--- src/rtl/fifo_pkg.sv ---
// fifo_pkg: pointer Gray/binary conversions and output-buffer occupancy encoding shared by FIFO read/write controllers
package fifo_pkg;
  typedef enum logic [1:0] {OCC0 = 2'd0, OCC1 = 2'd1, OCC2 = 2'd2} occ_e;
  function automatic logic [31:0] bin2gray(input logic [31:0] b);
    return b ^ (b >> 1);
  endfunction
  function automatic logic [31:0] gray2bin(input logic [31:0] g);
    logic [31:0] b;
    b[31] = g[31];
    for (int i = 30; i >= 0; i--) b[i] = b[i+1] ^ g[i];
    return b;
  endfunction
endpackage

--- src/rtl/fifo_out_buf.sv ---
// fifo_out_buf: 2-entry FWFT skid buffer; in clk, rst_n, load_i+data_i (tail write), pop_i; out valid_o, data_o (head), occ_o
module fifo_out_buf import fifo_pkg::*; #(
  parameter int DATA_WIDTH = 8
) (
  input  logic                  clk,
  input  logic                  rst_n,
  input  logic                  load_i,
  input  logic                  pop_i,
  input  logic [DATA_WIDTH-1:0] data_i,
  output logic                  valid_o,
  output logic [DATA_WIDTH-1:0] data_o,
  output logic [1:0]            occ_o
);
  occ_e occ_q, occ_d;
  logic [DATA_WIDTH-1:0] head_q, head_d, ent1_q, ent1_d;
  always_ff @(posedge clk) begin
    if (!rst_n) begin
      occ_q  <= OCC0;
      head_q <= '0;
      ent1_q <= '0;
    end else begin
      occ_q  <= occ_d;
      head_q <= head_d;
      ent1_q <= ent1_d;
    end
  end
  always_comb begin
    occ_d  = load_i && !pop_i ? occ_e'(occ_q + 2'd1) : pop_i && !load_i ? occ_e'(occ_q - 2'd1) : occ_q;
    head_d = load_i && (occ_q == OCC0 || (occ_q == OCC1 && pop_i)) ? data_i :
             pop_i && occ_q == OCC2 ? ent1_q : head_q;
    ent1_d = load_i && (occ_q == OCC1 ? !pop_i : occ_q == OCC2 && pop_i) ? data_i : ent1_q;
  end
  always_comb begin
    valid_o = occ_q != OCC0;
    data_o  = head_q;
    occ_o   = occ_q;
  end
endmodule

--- src/rtl/fifo_rd_ctrl.sv ---
// fifo_rd_ctrl: async-FIFO read side; in r_clk, r_rst_n, write_addr_gray_sync, ram_rd_data, out_ready; out read_addr_gray, ram_rd_en/addr, out_valid/data, empty, rd_level
module fifo_rd_ctrl import fifo_pkg::*; #(
  parameter int FIFO_DEPTH_BIT = 4,
  parameter int DATA_WIDTH     = 8
) (
  input  logic                    r_clk,
  input  logic                    r_rst_n,
  input  logic [FIFO_DEPTH_BIT:0] write_addr_gray_sync,
  output logic [FIFO_DEPTH_BIT:0] read_addr_gray,
  output logic                    ram_rd_en,
  output logic [FIFO_DEPTH_BIT-1:0] ram_rd_addr,
  input  logic [DATA_WIDTH-1:0]   ram_rd_data,
  output logic                    out_valid,
  input  logic                    out_ready,
  output logic [DATA_WIDTH-1:0]   out_data,
  output logic                    empty,
  output logic [FIFO_DEPTH_BIT:0] rd_level
);
  localparam int PW = FIFO_DEPTH_BIT + 1;
  logic [PW-1:0] wr_bin, avail, iss_q, iss_d, pop_q, pop_d, rag_q;
  logic inflight_q, pop;
  logic [1:0] occ;
  logic [2:0] need;
  always_ff @(posedge r_clk) begin
    if (!r_rst_n) begin
      iss_q      <= '0;
      pop_q      <= '0;
      rag_q      <= '0;
      inflight_q <= 1'b0;
    end else begin
      iss_q      <= iss_d;
      pop_q      <= pop_d;
      rag_q      <= PW'(bin2gray(32'(iss_q)));
      inflight_q <= ram_rd_en;
    end
  end
  always_comb begin
    wr_bin         = PW'(gray2bin(32'(write_addr_gray_sync)));
    avail          = wr_bin - iss_q;
    pop            = out_valid && out_ready;
    // slots committed after this edge: buffered + arriving - leaving
    need           = 3'(occ) + 3'(inflight_q) - 3'(pop);
    ram_rd_en      = r_rst_n && avail != '0 && need < 3'd2;
    iss_d          = iss_q + PW'(ram_rd_en);
    pop_d          = pop_q + PW'(pop);
    ram_rd_addr    = iss_q[FIFO_DEPTH_BIT-1:0];
    read_addr_gray = rag_q;
    empty          = avail == '0 && !inflight_q && occ == OCC0;
    rd_level       = wr_bin - pop_q;
  end
  fifo_out_buf #(.DATA_WIDTH(DATA_WIDTH)) u_buf (
    .clk    (r_clk),
    .rst_n  (r_rst_n),
    .load_i (inflight_q),
    .pop_i  (pop),
    .data_i (ram_rd_data),
    .valid_o(out_valid),
    .data_o (out_data),
    .occ_o  (occ)
  );
endmodule
--- config.mk ---
export PLATFORM = ihp-sg13g2
export DESIGN_NAME = fifo_rd_ctrl
export DESIGN_NICKNAME = d
export VERILOG_FILES = /design/src/rtl/fifo_pkg.sv /design/src/rtl/fifo_out_buf.sv /design/src/rtl/fifo_rd_ctrl.sv
export SDC_FILE = /design/constraint.sdc
export NUM_CORES = 1
export LEC_CHECK = 0
export BUFFER_PORTS_ARGS = -buffer_cell sg13g2_buf_2
export CORE_AREA = 20 20 118 146
export DETAILED_ROUTE_END_ITERATION = 6
export DIE_AREA = 0 0 138 166
export SLEW_MARGIN = 20
export SYNTH_ARGS = -nofsm -noshare
export SYNTH_HDL_FRONTEND = slang
export SYNTH_SLANG_ARGS = --single-unit
--- constraint.sdc ---
create_clock -name r_clk -period 3.12 [get_ports r_clk]
set_input_delay 0.468 -clock r_clk [delete_from_list [all_inputs] [get_ports r_clk]]
set_output_delay 0.468 -clock r_clk [all_outputs]
set_load 0.005 [all_outputs]
Word-level counts from Yosys, hierarchy flattened
Cells that the tools add are included.
{ "totals": {"input_bits": 16, "output_inout_bits": 25, "reg_bits": 34} }
{ "op_classes": {"n_eq_ne": 2, "addsub": 8, "order_cmp": 1, "muxes": 5, "bitwise_logic": 5, "n_reduce_logical": 20} }
{ "ops": {"columns": ["cell", "n"], "rows": [
  ["two-way mux 8 bit", 2],
  ["logical AND 1 bit", 11],
  ["adder 5 x 1 -> 5 bit", 2],
  ["subtractor 5 bit", 2],
  ["nonzero test 2 bit", 3],
  ["zero test 5 bit", 1],
  ["nonzero test 5 bit", 1],
  ["XOR 5 x 4 -> 5 bit", 1],
  ["two-way mux 2 bit", 2],
  ["XOR 1 bit", 4],
  ["adder 2 x 1 -> 3 bit", 1],
  ["less-than comparator 3 x 2 -> 1 bit (second input constant)", 1],
  ["subtractor 3 x 1 -> 3 bit", 1],
  ["adder 2 x 1 -> 2 bit (second input constant)", 1],
  ["== test 2 x 1 -> 1 bit (second input constant)", 1],
  ["== test 2 bit (second input constant)", 1],
  ["zero test 1 bit", 2],
  ["zero test 2 bit", 1],
  ["subtractor 2 x 1 -> 2 bit (second input constant)", 1],
  ["logical OR 1 bit", 1],
  ["two-way mux 1 bit", 1]
]} }

Depth between registers and ports, before layout
Gate-level depths: netlist of the first run.
{ "logic_depth": {"depth_word": 9, "mapped_depth": 7, "ltp_nobuf": 6} }

Hierarchy
From an unflattened synthesis of the first run, not the netlist that was laid out.
{ "hier_totals": {"cells_unflattened": 243, "area_unflattened_um2": 3862.5} }
{ "by_module_without_submodules": {"columns": ["module", "seq_area_each_um2", "instances", "cells_per_inst", "area_per_inst_um2"], "rows": [
  ["fifo_rd_ctrl", 783.8, 1, 134, 2033.9],
  ["fifo_out_buf", 881.8, 1, 109, 1828.5]
]} }

Worst setup path after synthesis of the first run
OpenSTA, ideal clock, no wires.
{ "synth_timing": {"path_kind": "input to output", "from": "input port write_addr_gray_sync[4]", "to": "output port empty", "t_arrival_ns": 1.443, "setup_slack_ns": 1.209, "stages": 6, "path_cell_list": "xnor2_1 > xor2_1 > xor2_1 > mux2_2 > nand2_1 > nor3_1"} }
{ "synth_via": {"elab_chain_cells": 8} }
{ "synth_lines": {"columns": ["element", "line_no", "text"], "rows": [
  ["start, declared", "fifo_rd_ctrl.sv:8", "input logic [FIFO_DEPTH_BIT:0] write_addr_gray_sync,"],
  ["XOR 1 bit (4 in a row)", "fifo_pkg.sv:10", "for (int i = 30; i >= 0; i--) b[i] = b[i+1] ^ g[i];"],
  ["subtractor 5 bit (*)", "fifo_rd_ctrl.sv:39", "avail = wr_bin - iss_q;"],
  ["zero test 5 bit (*)", "fifo_rd_ctrl.sv:48", "empty = avail == '0 && !inflight_q && occ == OCC0;"],
  ["logical AND 1 bit (*) (2 in a row)", "fifo_rd_ctrl.sv:48", null],
  ["end, declared", "fifo_rd_ctrl.sv:16", "output logic empty,"]
]} }
Every way passes the cells marked *; elsewhere a longest branch is shown, timed or not.

Final worst setup path of the first run
{ "layout_timing": {"from": "input port write_addr_gray_sync[3]", "to": "output port empty"} }
{ "layout_via": {"elab_chain_cells": 8} }
{ "layout_lines": {"columns": ["element", "line_no"], "rows": [
  ["XOR 1 bit (*)", "fifo_pkg.sv:10"],
  ["XOR 1 bit (3 in a row)", "fifo_pkg.sv:10"],
  ["subtractor 5 bit (*)", "fifo_rd_ctrl.sv:39"],
  ["zero test 5 bit (*)", "fifo_rd_ctrl.sv:48"],
  ["logical AND 1 bit (*) (2 in a row)", "fifo_rd_ctrl.sv:48"]
]} }
Marked as above.

==> impl_metrics.env, run 1 <==
export IMPL_grt_pass1_vias=1529
export IMPL_critPathMaxFanout=6
export IMPL_cp_slowest_stage_delay_ns=0.30
export IMPL_status="completed"
export IMPL_finClkSkew_ns=0.00608
export IMPL_avgSynthCellArea_um2=16.4
export IMPL_crit_buf_inv=2
export IMPL_clock_sinks=34
export IMPL_p_leak_nw=489
export IMPL_syn2layout_area_growth_pct=20.5
export IMPL_wl_metal4_um=107
export IMPL_tritoncts="done"
export IMPL_yosys_cell_count_top_type="dfrbpq_1"
export IMPL_drt_wl_total_mm=6.19
export IMPL_rsz0062_at_grt="no"
export IMPL_cp_end_kind="output pin"
export IMPL_seq_area_mm2=0.00167
export IMPL_maxSlewViolCount=0
export IMPL_critPathSlowestCell="xor2_1"
export IMPL_synthTopCellsByArea="dfrbpq_1 (47%), xnor2_1 (5.8%), mux2_1 (4.6%)"
export IMPL_worstPathRequired_ns=2.65
export IMPL_num_rows=32
export IMPL_fp_coreArea_mm2=0.0118
export IMPL_antenna_cells=0
export IMPL_final_layout_size_suffix_gt1_frac=0.185
export IMPL_hpwl_mm=4.96
export IMPL_synthFlopType="dfrbpq_1"
export IMPL_hold_slack_ns=0.298
export IMPL_peakVddDrop_uv=1370
export IMPL_antenna_found_initial=0
export IMPL_cts_root_buffer="buf_4"
export IMPL_ant_nets=0
export IMPL_tightest_slew_ns=0.549
export IMPL_finalCriticalPeriod_ns=2.24
export IMPL_min_path_type="flip-flop to flip-flop"
export IMPL_crit_arrival_ns=1.77
export IMPL_hold_violations=0
export IMPL_path_cells="buf_2 -> xnor2_1 -> xor2_1 -> xor2_1 -> mux2_2 -> nand2_1 -> nor3_1 -> buf_2"
export IMPL_via_per_inst=5.19
export IMPL_max_cap_violations=0
export IMPL_wirelength_metal2_mm=3.33
export IMPL_dr_wl_metal3_mm=2.76
export IMPL_yosys_top_cells_count="dfrbpq_1 (34), nor2_1 (19), a21oi_1 (17)"
export IMPL_fillers=760
export IMPL_synth_top_cell_area_share=0.473
export IMPL_drt_initial_drc_count=82
export IMPL_grt_start_max_net_pins=9
export IMPL_hold_start="u_buf.data_o[0]"
export IMPL_synth_cell_types=29
export IMPL_grt_overflow=0
export IMPL_wl_per_cell_um=20.8
export IMPL_finalSetupViolCount=0
export IMPL_die_area_mm2=0.0229
export IMPL_grt_pass1_wl_mm=9.66
export IMPL_ys_warn_count=1
export IMPL_synth_area_mm2=0.00353
export IMPL_n_tap_cell=0
export IMPL_post_route_period_util=0.717
export IMPL_finalInstanceArea_mm2=0.00425
export IMPL_start_kind="input port"
export IMPL_multi_input_area_mm2=0.00171
export IMPL_h_tree_depth=3
export IMPL_synth_seq_cells=34
export IMPL_die_h_um=166
export IMPL_dieWidth_um=138
export IMPL_clk_path_buf_depth=2
export IMPL_gp_congestion=0.536
export IMPL_crit_type="input port to output pin"
export IMPL_drc=0
export IMPL_cts_resized=0
export IMPL_crit_start="write_addr_gray_sync[3]"
export IMPL_num_io_pins=41
export IMPL_cts_setup_buffers=0
export IMPL_clock_latency_ns=0.22
export IMPL_path_clk_slew_ns=0.04
export IMPL_dr_pass1_iters=4
export IMPL_portBuffers=40
export IMPL_drv_fanout=0
export IMPL_power_density_mw_per_mm2=236
export IMPL_dpl_worst_slack_ns=0.864
export IMPL_layout_setup_ws_ns=0.883
export IMPL_gr_usage_all_layers=0.0383
export IMPL_seq_area_frac_synth=0.473
export IMPL_postPlaceCellArea_mm2=0.00408
export IMPL_ctsHoldBuffers=0
export IMPL_rr_startpoint="u_buf.occ_o[1]"
export IMPL_slew_headroom=0.781
export IMPL_synth_top_area_cell="dfrbpq_1"
export IMPL_vias=1542
export IMPL_start_util=0.299
export IMPL_cts_made_buffers=9
export IMPL_syn_inst=215
export IMPL_max_freq_mhz=447
export IMPL_setup_tns_final_ns=0
export IMPL_highest_layer="Metal4"
export IMPL_num_nets_final=309
export IMPL_critPathTopFamily="XOR/XNOR gates"
cell usage in the layout, fill, tap and decap left out, types with 3 or more instances in the layout:
cell	synthesis	routed
o21ai_1	9	9
a21oi_1	17	17
buf_1	13	7
nand2_1	16	16
a21o_1	3	3
nand2b_1	6	6
nand4_1	3	3
xnor2_1	14	14
xor2_1	8	8
mux2_2	5	5
buf_4	0	9
mux2_1	9	9
a22oi_1	11	11
nand3_1	3	3
and2_1	13	13
tiehi	1	34
inv_1	9	15
nor2_1	19	19
buf_2	0	40
dfrbpq_1	34	34
nor3_1	8	8
registers in the layout, indices dropped and copies added, names as in the netlist:
register / count
u_buf.occ_o: 2
read_addr_gray: 5
iss_q: 5
pop_q: 5
u_buf.data_o: 8
inflight_q: 1
u_buf.ent1_q: 8
where the power goes:
group	internal, mW	total [mW]	switching [mW]
combinational	0.0699	0.143	0.0729
sequential	0.622	0.637	0.0144
clock	0.111	0.221	0.109
total	0.803	1.00	0.197
worst paths after layout:
kind | to | slack [ns] | cells past startpoint
setup reg to reg | u_buf.ent1_q[1] | 1.76 | 5
hold reg to reg | u_buf.data_o[0] | 0.30 | 2
setup / recovery | empty | 0.88 | 8
hold / removal | u_buf.data_o[0] | 0.30 | 2
per-stage QoR:
stage          power (mW)  instances  utilization
4_1_cts              1.01        297        0.360
6_report             1.00        297        0.360
3_3_place_gp        0.785        282        0.347
2_1_floorplan       0.734        248            -
5_1_grt              1.05        297        0.360
3_5_place_dp        0.789        282        0.347
layout make-up:
| class | instances | share of cell area |
|---|---|---|
| clock buffers | 9 | 0.0308 |
| clock inverters | 6 | 0.00769 |
| inverters | 9 | 0.0115 |
| multi-input cells | 158 | 0.402 |
| flip-flops and latches | 34 | 0.392 |
| tie cells | 34 | 0.0581 |
| repair buffers | 47 | 0.0974 |
worst register-to-register path, delay by kind of cell, from the launching register on:
| kind | cells | stage delay, ns |
|---|---|---|
| AO/OA/AOI/OAI | 1 | 0.37 |
| AND/OR/NAND/NOR | 2 | 0.33 |
| flip-flops | 1 | 0.25 |
| multiplexers | 1 | 0.22 |
| buffers and inverters | 1 | 0.08 |
logic make-up after synthesis:
logic type                count (synthesis)  share of synthesized area
xor gates and xnor gates                 22                     0.0906
and+or+nand+nor                          81                      0.204
DFF                                      34                      0.473
other                                     1                    0.00206
muxes                                    14                     0.0746
buffers and inverters                    22                     0.0407
AOI/OAI and AO/OA                        41                      0.116
metal layers:
| layer | vias to the layer above | track usage |
|---|---|---|
| Metal1 | 884 | - |
| Metal2 | 638 | 0.0976 |
| Metal3 | 20 | 0.0600 |
| Metal4 | 0 | 0 |
| Metal5 | - | 0 |
Note: power is estimated with default switching activity, not from simulation.
==> run 2, diff against run 1 <==
==> constraint.sdc (replaced) <==
create_clock -name r_clk -period 2.28 [get_ports r_clk]
set_input_delay 0.342 -clock r_clk [delete_from_list [all_inputs] [get_ports r_clk]]
set_output_delay 0.342 -clock r_clk [all_outputs]
set_load 0.005 [all_outputs]
==> impl_metrics.env, run 2 (synthesized netlist as in run 1, its figures left out) <==
export IMPL_layout_commonest_cell="buf_2"
export IMPL_wl_metal4_um=53
export IMPL_instances_no_fill=298
export IMPL_tightest_slew_ns=0.550
export IMPL_drv_fanout=0
export IMPL_crit_buf_inv=2
export IMPL_p_comb_frac=0.144
export IMPL_grt_pass1_wl_mm=9.84
export IMPL_finalSetupViolCount=0
export IMPL_clock_latency_ns=0.23
export IMPL_peakVddDrop_uv=1790
export IMPL_crit_type="input port to output pin"
export IMPL_hpwl_mm=5.00
export IMPL_power_density_mw_per_mm2=321
export IMPL_grt_overflow=0
export IMPL_cts_setup_buffers=0
export IMPL_layout_setup_ws_ns=0.356
export IMPL_cts_resized=0
export IMPL_n_tap_cell=0
export IMPL_rsz0062_at_grt="no"
export IMPL_p_sw_frac=0.194
export IMPL_clockPowerShare=0.219
export IMPL_crit_arrival_ns=1.58
export IMPL_r2r_slack_ns=0.90
export IMPL_ff2ff_path_depth=6
export IMPL_hold_depth=2
export IMPL_setup_tns_final_ns=0
export IMPL_dpl_worst_slack_ns=0.345
export IMPL_num_io_pins=41
export IMPL_dp_cells=283
export IMPL_postLayoutCoreUtil=0.361
export IMPL_tritoncts="done"
export IMPL_finClkSkew_ns=0.00589
export IMPL_drc=0
export IMPL_path_cells="buf_2 -> xnor2_1 -> xor2_1 -> o21ai_1 -> a21o_1 -> nand4_1 -> xnor2_1 -> buf_2"
export IMPL_min_to="u_buf.data_o[1]"
export IMPL_status="completed"
export IMPL_clk_path_buf_depth=2
export IMPL_critPathTopFamily="XOR/XNOR gates"
export IMPL_ctsHoldBuffers=0
export IMPL_antenna_cells=0
export IMPL_post_route_period_util=0.844
export IMPL_gp_congestion=0.533
export IMPL_num_nets_final=310
export IMPL_cts_made_buffers=9
export IMPL_min_path_type="flip-flop to flip-flop"
export IMPL_critPathSlowestCell="o21ai_1"
export IMPL_dr_wl_metal3_mm=2.84
export IMPL_fillers=772
export IMPL_critPathMaxFanout=6
export IMPL_clock_sinks=34
export IMPL_antenna_found_initial=0
export IMPL_grt_start_max_net_pins=9
export IMPL_max_cap_violations=0
export IMPL_max_freq_mhz=520
export IMPL_hold_violations=0
export IMPL_grt_pass1_vias=1591
export IMPL_fp_coreArea_mm2=0.0118
export IMPL_ant_nets=0
export IMPL_slew_headroom=0.781
export IMPL_drt_wl_total_mm=6.27
export IMPL_die_h_um=166
export IMPL_num_rows=32
export IMPL_rr_startpoint="iss_q[2]"
export IMPL_finalCriticalPeriod_ns=1.92
export IMPL_h_tree_depth=3
export IMPL_dieWidth_um=138
export IMPL_start_kind="input port"
export IMPL_p_leak_nw=485
export IMPL_crit_cells=8
export IMPL_maxSlewViolCount=0
export IMPL_cp_end_kind="output pin"
export IMPL_dr_pass1_iters=4
export IMPL_r2r_end="iss_q[3]"
export IMPL_p_seq_frac=0.637
export IMPL_gr_usage_all_layers=0.0391
export IMPL_start_util=0.299
export IMPL_wl_per_cell_um=21.0
export IMPL_syn2layout_area_growth_pct=20.7
export IMPL_cp_slowest_stage_delay_ns=0.26
export IMPL_vias=1554
export IMPL_die_area_mm2=0.0229
export IMPL_power_internal_mw=1.10
export IMPL_net_switching_power_mw=0.266
export IMPL_cts_root_buffer="buf_4"
export IMPL_hold_start="u_buf.data_o[1]"
export IMPL_path_clk_slew_ns=0.04
export IMPL_drt_initial_drc_count=72
export IMPL_wirelength_metal2_mm=3.37
export IMPL_portBuffers=40
export IMPL_via_per_inst=5.21
export IMPL_worstPathRequired_ns=1.94
export IMPL_final_cell_mix="buf_2 (40), dfrbpq_1 (34), tiehi (34)"
export IMPL_final_layout_size_suffix_gt1_frac=0.185
[run 2: power by group through the flow]
stage	Sequential [mW]	Combinational (mW)	Clock, mW
after floorplan	0.873	0.131	0
final	0.871	0.197	0.299
after global placement	0.879	0.198	0
after detailed placement	0.880	0.200	0
after CTS	0.870	0.202	0.314
after global routing	0.873	0.221	0.340
[run 2: tightest hold or removal path, delay by kind of cell, from the launching register on]
kind             cells  cell delay, ns
AND/OR/NAND/NOR      1            0.03
AO/OA/AOI/OAI        1            0.05
flip-flops           1            0.18
[run 2: worst max path at each step]
| stage | start | to | slack (ns) |
|---|---|---|---|
| 5_1_grt | write_addr_gray_sync[3] | rd_level[4] | 0.21 |
| 4_1_cts | write_addr_gray_sync[3] | rd_level[4] | 0.34 |
| 3_3_place_gp | write_addr_gray_sync[3] | rd_level[4] | 0.40 |
| 3_5_place_dp | write_addr_gray_sync[3] | rd_level[4] | 0.34 |
| 2_1_floorplan | write_addr_gray_sync[4] | empty | 0.62 |
| 6_report | write_addr_gray_sync[3] | rd_level[4] | 0.36 |
[run 2: routing by layer]
metal,track usage,part of all wire,up-vias
Metal1,-,-,888
Metal2,0.0974,0.54,654
Metal3,0.0631,0.45,12
Metal4,0,0.0085,0
Metal5,0,0,-
[run 2: final cells by class]
cell class / count / area, um^2 / area share
repair buffers: 48 / 421 / 0.0989
clock buffers: 9 / 131 / 0.0307
clock inverters: 6 / 32.7 / 0.00768
inverters: 9 / 49.0 / 0.0115
flip-flops and latches: 34 / 1670 / 0.391
tie cells: 34 / 247 / 0.0580
multi-input cells: 158 / 1710 / 0.402
[run 2: through the flow]
step	hold slack (ns)	area, um^2	power, mW
floorplan	0.285	3760	1.00
global placement	0.286	4090	1.08
detailed placement	0.289	4090	1.08
CTS	0.300	4250	1.39
global route	0.309	4250	1.43
finish	0.297	4250	1.37
==> run 3, diff against run 2 <==
--- a/config.mk
+++ b/config.mk
@@ -5,10 +5,11 @@
 export SDC_FILE = /design/constraint.sdc
 export NUM_CORES = 1
 export LEC_CHECK = 0
+export ABC_AREA = 1
 export BUFFER_PORTS_ARGS = -buffer_cell sg13g2_buf_2
-export CORE_AREA = 20 20 118 146
+export CORE_AREA = 20 20 116 142
 export DETAILED_ROUTE_END_ITERATION = 6
-export DIE_AREA = 0 0 138 166
+export DIE_AREA = 0 0 136 162
 export SLEW_MARGIN = 20
 export SYNTH_ARGS = -nofsm -noshare
 export SYNTH_HDL_FRONTEND = slang
==> constraint.sdc (replaced) <==
create_clock -name r_clk -period 1.84 [get_ports r_clk]
set_input_delay 0.276 -clock r_clk [delete_from_list [all_inputs] [get_ports r_clk]]
set_output_delay 0.276 -clock r_clk [all_outputs]
set_load 0.005 [all_outputs]
==> impl_metrics.env, run 3 <==
export IMPL_status="completed"
export IMPL_fillers=768
export IMPL_grt_pass1_wl_mm=9.95
export IMPL_multi_input_area_mm2=0.00142
export IMPL_dr_pass1_iters=4
export IMPL_num_io_pins=41
export IMPL_syn_inst=228
export IMPL_vias=1586
export IMPL_portBuffers=40
export IMPL_dpl_worst_slack_ns=0.0404
export IMPL_final_cell_mix="buf_2 (39), inv_1 (37), dfrbpq_1 (34), tiehi (34), nor2_1 (26)"
export IMPL_start_kind="input port"
export IMPL_crit_arrival_ns=1.43
export IMPL_seq_area_frac_synth=0.500
export IMPL_synth_area_mm2=0.00333
export IMPL_clock_sinks=34
export IMPL_final_layout_size_suffix_gt1_frac=0.208
export IMPL_antenna_cells=0
export IMPL_yosys_top_cells_count="dfrbpq_1 (34), inv_1 (31), nand2_1 (28)"
export IMPL_synth_top_area_cell="dfrbpq_1"
export IMPL_grt_pass1_vias=1640
export IMPL_finalCriticalPeriod_ns=1.71
export IMPL_cp_common_cell="nand2_2"
export IMPL_synthFlopType="dfrbpq_1"
export IMPL_clock_latency_ns=0.22
export IMPL_p_leak_nw=449
export IMPL_clk_path_buf_depth=2
export IMPL_seq_area_mm2=0.00167
export IMPL_gr_usage_all_layers=0.0418
export IMPL_finalSetupViolCount=0
export IMPL_layout_setup_ws_ns=0.134
export IMPL_yosys_cell_count_top_type="dfrbpq_1"
export IMPL_cts_made_buffers=9
export IMPL_drv_fanout=0
export IMPL_num_rows=31
export IMPL_critPathMaxFanout=5
export IMPL_max_freq_mhz=586
export IMPL_synth_cell_types=21
export IMPL_syn2layout_area_growth_pct=24.0
export IMPL_synth_top_cell_area_share=0.500
export IMPL_die_area_mm2=0.0220
export IMPL_ff2ff_path_depth=12
export IMPL_gp_congestion=0.507
export IMPL_grt_overflow=0
export IMPL_slew_headroom=0.859
export IMPL_min_path_type="input port to flip-flop"
export IMPL_synthTopCellsByArea="dfrbpq_1 (50%), nand2_1 (6.1%), nor2_1 (5.7%)"
export IMPL_layout_commonest_cell="buf_2"
export IMPL_crit_start="write_addr_gray_sync[4]"
export IMPL_postLayoutCoreUtil=0.369
export IMPL_drt_initial_drc_count=48
export IMPL_path_cells="buf_4 -> inv_1 -> nand2_2 -> nand3_1 -> nand2_2 -> nand2_2 -> nand2_2 -> nand2_2 -> nand2_2 -> nand2_2 -> nand2_2 -> nand2_2 -> nand2_1 -> nand2_2 -> nand2_2 -> nand2_1 -> nand2_1 -> nand2_1 -> buf_2"
export IMPL_path_clk_slew_ns=0.04
export IMPL_hpwl_mm=4.95
export IMPL_r2r_slack_ns=0.43
export IMPL_wl_per_cell_um=19.8
export IMPL_tritoncts="done"
export IMPL_hold_depth=3
export IMPL_critPathCapture="rd_level[4]"
export IMPL_dieWidth_um=136
export IMPL_r2r_end="iss_q[4]"
export IMPL_critPathSlowestCell="nand3_1"
export IMPL_worstPathRequired_ns=1.56
export IMPL_drc=0
export IMPL_peakVddDrop_uv=5090
export IMPL_ctsHoldBuffers=0
export IMPL_n_tap_cell=0
export IMPL_cp_end_kind="output pin"
export IMPL_h_tree_depth=3
export IMPL_via_per_inst=4.99
export IMPL_ys_warn_count=1
export IMPL_synth_seq_cells=34
export IMPL_ant_nets=0
export IMPL_crit_type="input port to output pin"
export IMPL_start_util=0.298
export IMPL_cts_root_buffer="buf_4"
export IMPL_die_h_um=162
export IMPL_post_route_period_util=0.927
export IMPL_avgSynthCellArea_um2=14.6
export IMPL_tightest_slew_ns=0.355
export IMPL_fp_coreArea_mm2=0.0112
export IMPL_setup_tns_final_ns=0
export IMPL_hold_violations=0
export IMPL_power_density_mw_per_mm2=407
export IMPL_finClkSkew_ns=0.00458
export IMPL_rr_startpoint="u_buf.occ_o[0]"
export IMPL_drt_wl_total_mm=6.29
export IMPL_maxSlewViolCount=0
export IMPL_cp_slowest_stage_delay_ns=0.13
export IMPL_antenna_found_initial=0
export IMPL_num_nets_final=330
export IMPL_max_cap_violations=0
export IMPL_grt_start_max_net_pins=9
==> run 3: timing repair <==
action | in CTS | in global routing
resized for setup | 0 | 5
endpoints found under the setup margin | 0 | 2
setup buffers | 0 | 5
==> run 3: report_power, final <==
part | total [mW] | internal [mW] | switching (mW)
Clock | 0.369 | 0.189 | 0.180
Sequential | 1.08 | 1.06 | 0.0217
Combinational | 0.229 | 0.0993 | 0.129
==> run 3: how the worst min path moves through the flow <==
stage	from	endpoint	slack (ns)
floorplan	u_buf.ent1_q[0]	u_buf.ent1_q[0]	0.27
global placement	u_buf.ent1_q[6]	u_buf.ent1_q[6]	0.28
detailed placement	u_buf.ent1_q[3]	u_buf.ent1_q[3]	0.28
CTS	ram_rd_data[2]	u_buf.ent1_q[2]	0.25
global route	ram_rd_data[2]	u_buf.ent1_q[2]	0.24
finish	ram_rd_data[1]	u_buf.ent1_q[1]	0.26
==> run 3: logic make-up (layout without fill, tap and decap cells) <==
family	Yosys count	count (layout)	share of synthesized area
simple gates	106	106	0.266
buf+inv	42	99	0.0751
flops	34	34	0.500
compound gates	32	32	0.100
xor+xnor	13	13	0.0566
other cells	1	34	0.00218
==> run 3: cell type report <==
cell class                 instances  share of cell area
sequential                        34               0.403
multi-input combinational        151               0.345
timing repair buffer              52               0.110
tie                               34              0.0597
inverter                          32              0.0426
clock buffer                       9              0.0316
clock inverter                     6             0.00791
==> run 3: stage by stage <==
step / hold WS, ns / instances / power, mW / area, um^2
after global routing: 0.235 / 318 / 1.77 / 4130
after detailed placement: 0.282 / 298 / 1.32 / 3910
final: 0.260 / 318 / 1.68 / 4130
after floorplan: 0.265 / 261 / 1.23 / 3570
after CTS: 0.245 / 313 / 1.69 / 4080
after global placement: 0.276 / 298 / 1.31 / 3910
==> run 3: routing by layer <==
layer | vias to the layer above | track usage | wire, um
Metal2 | 671 | 0.107 | 3530
Metal3 | 19 | 0.0644 | 2670
Metal4 | 0 | 0.000630 | 81
Metal5 | - | 0 | 0
Metal1 | 896 | - | -
==> run 3: worst max-delay path, delay by kind of cell <==
family        cells  cell delay [ns]
buf+inv           3             0.20
simple gates     16             0.95
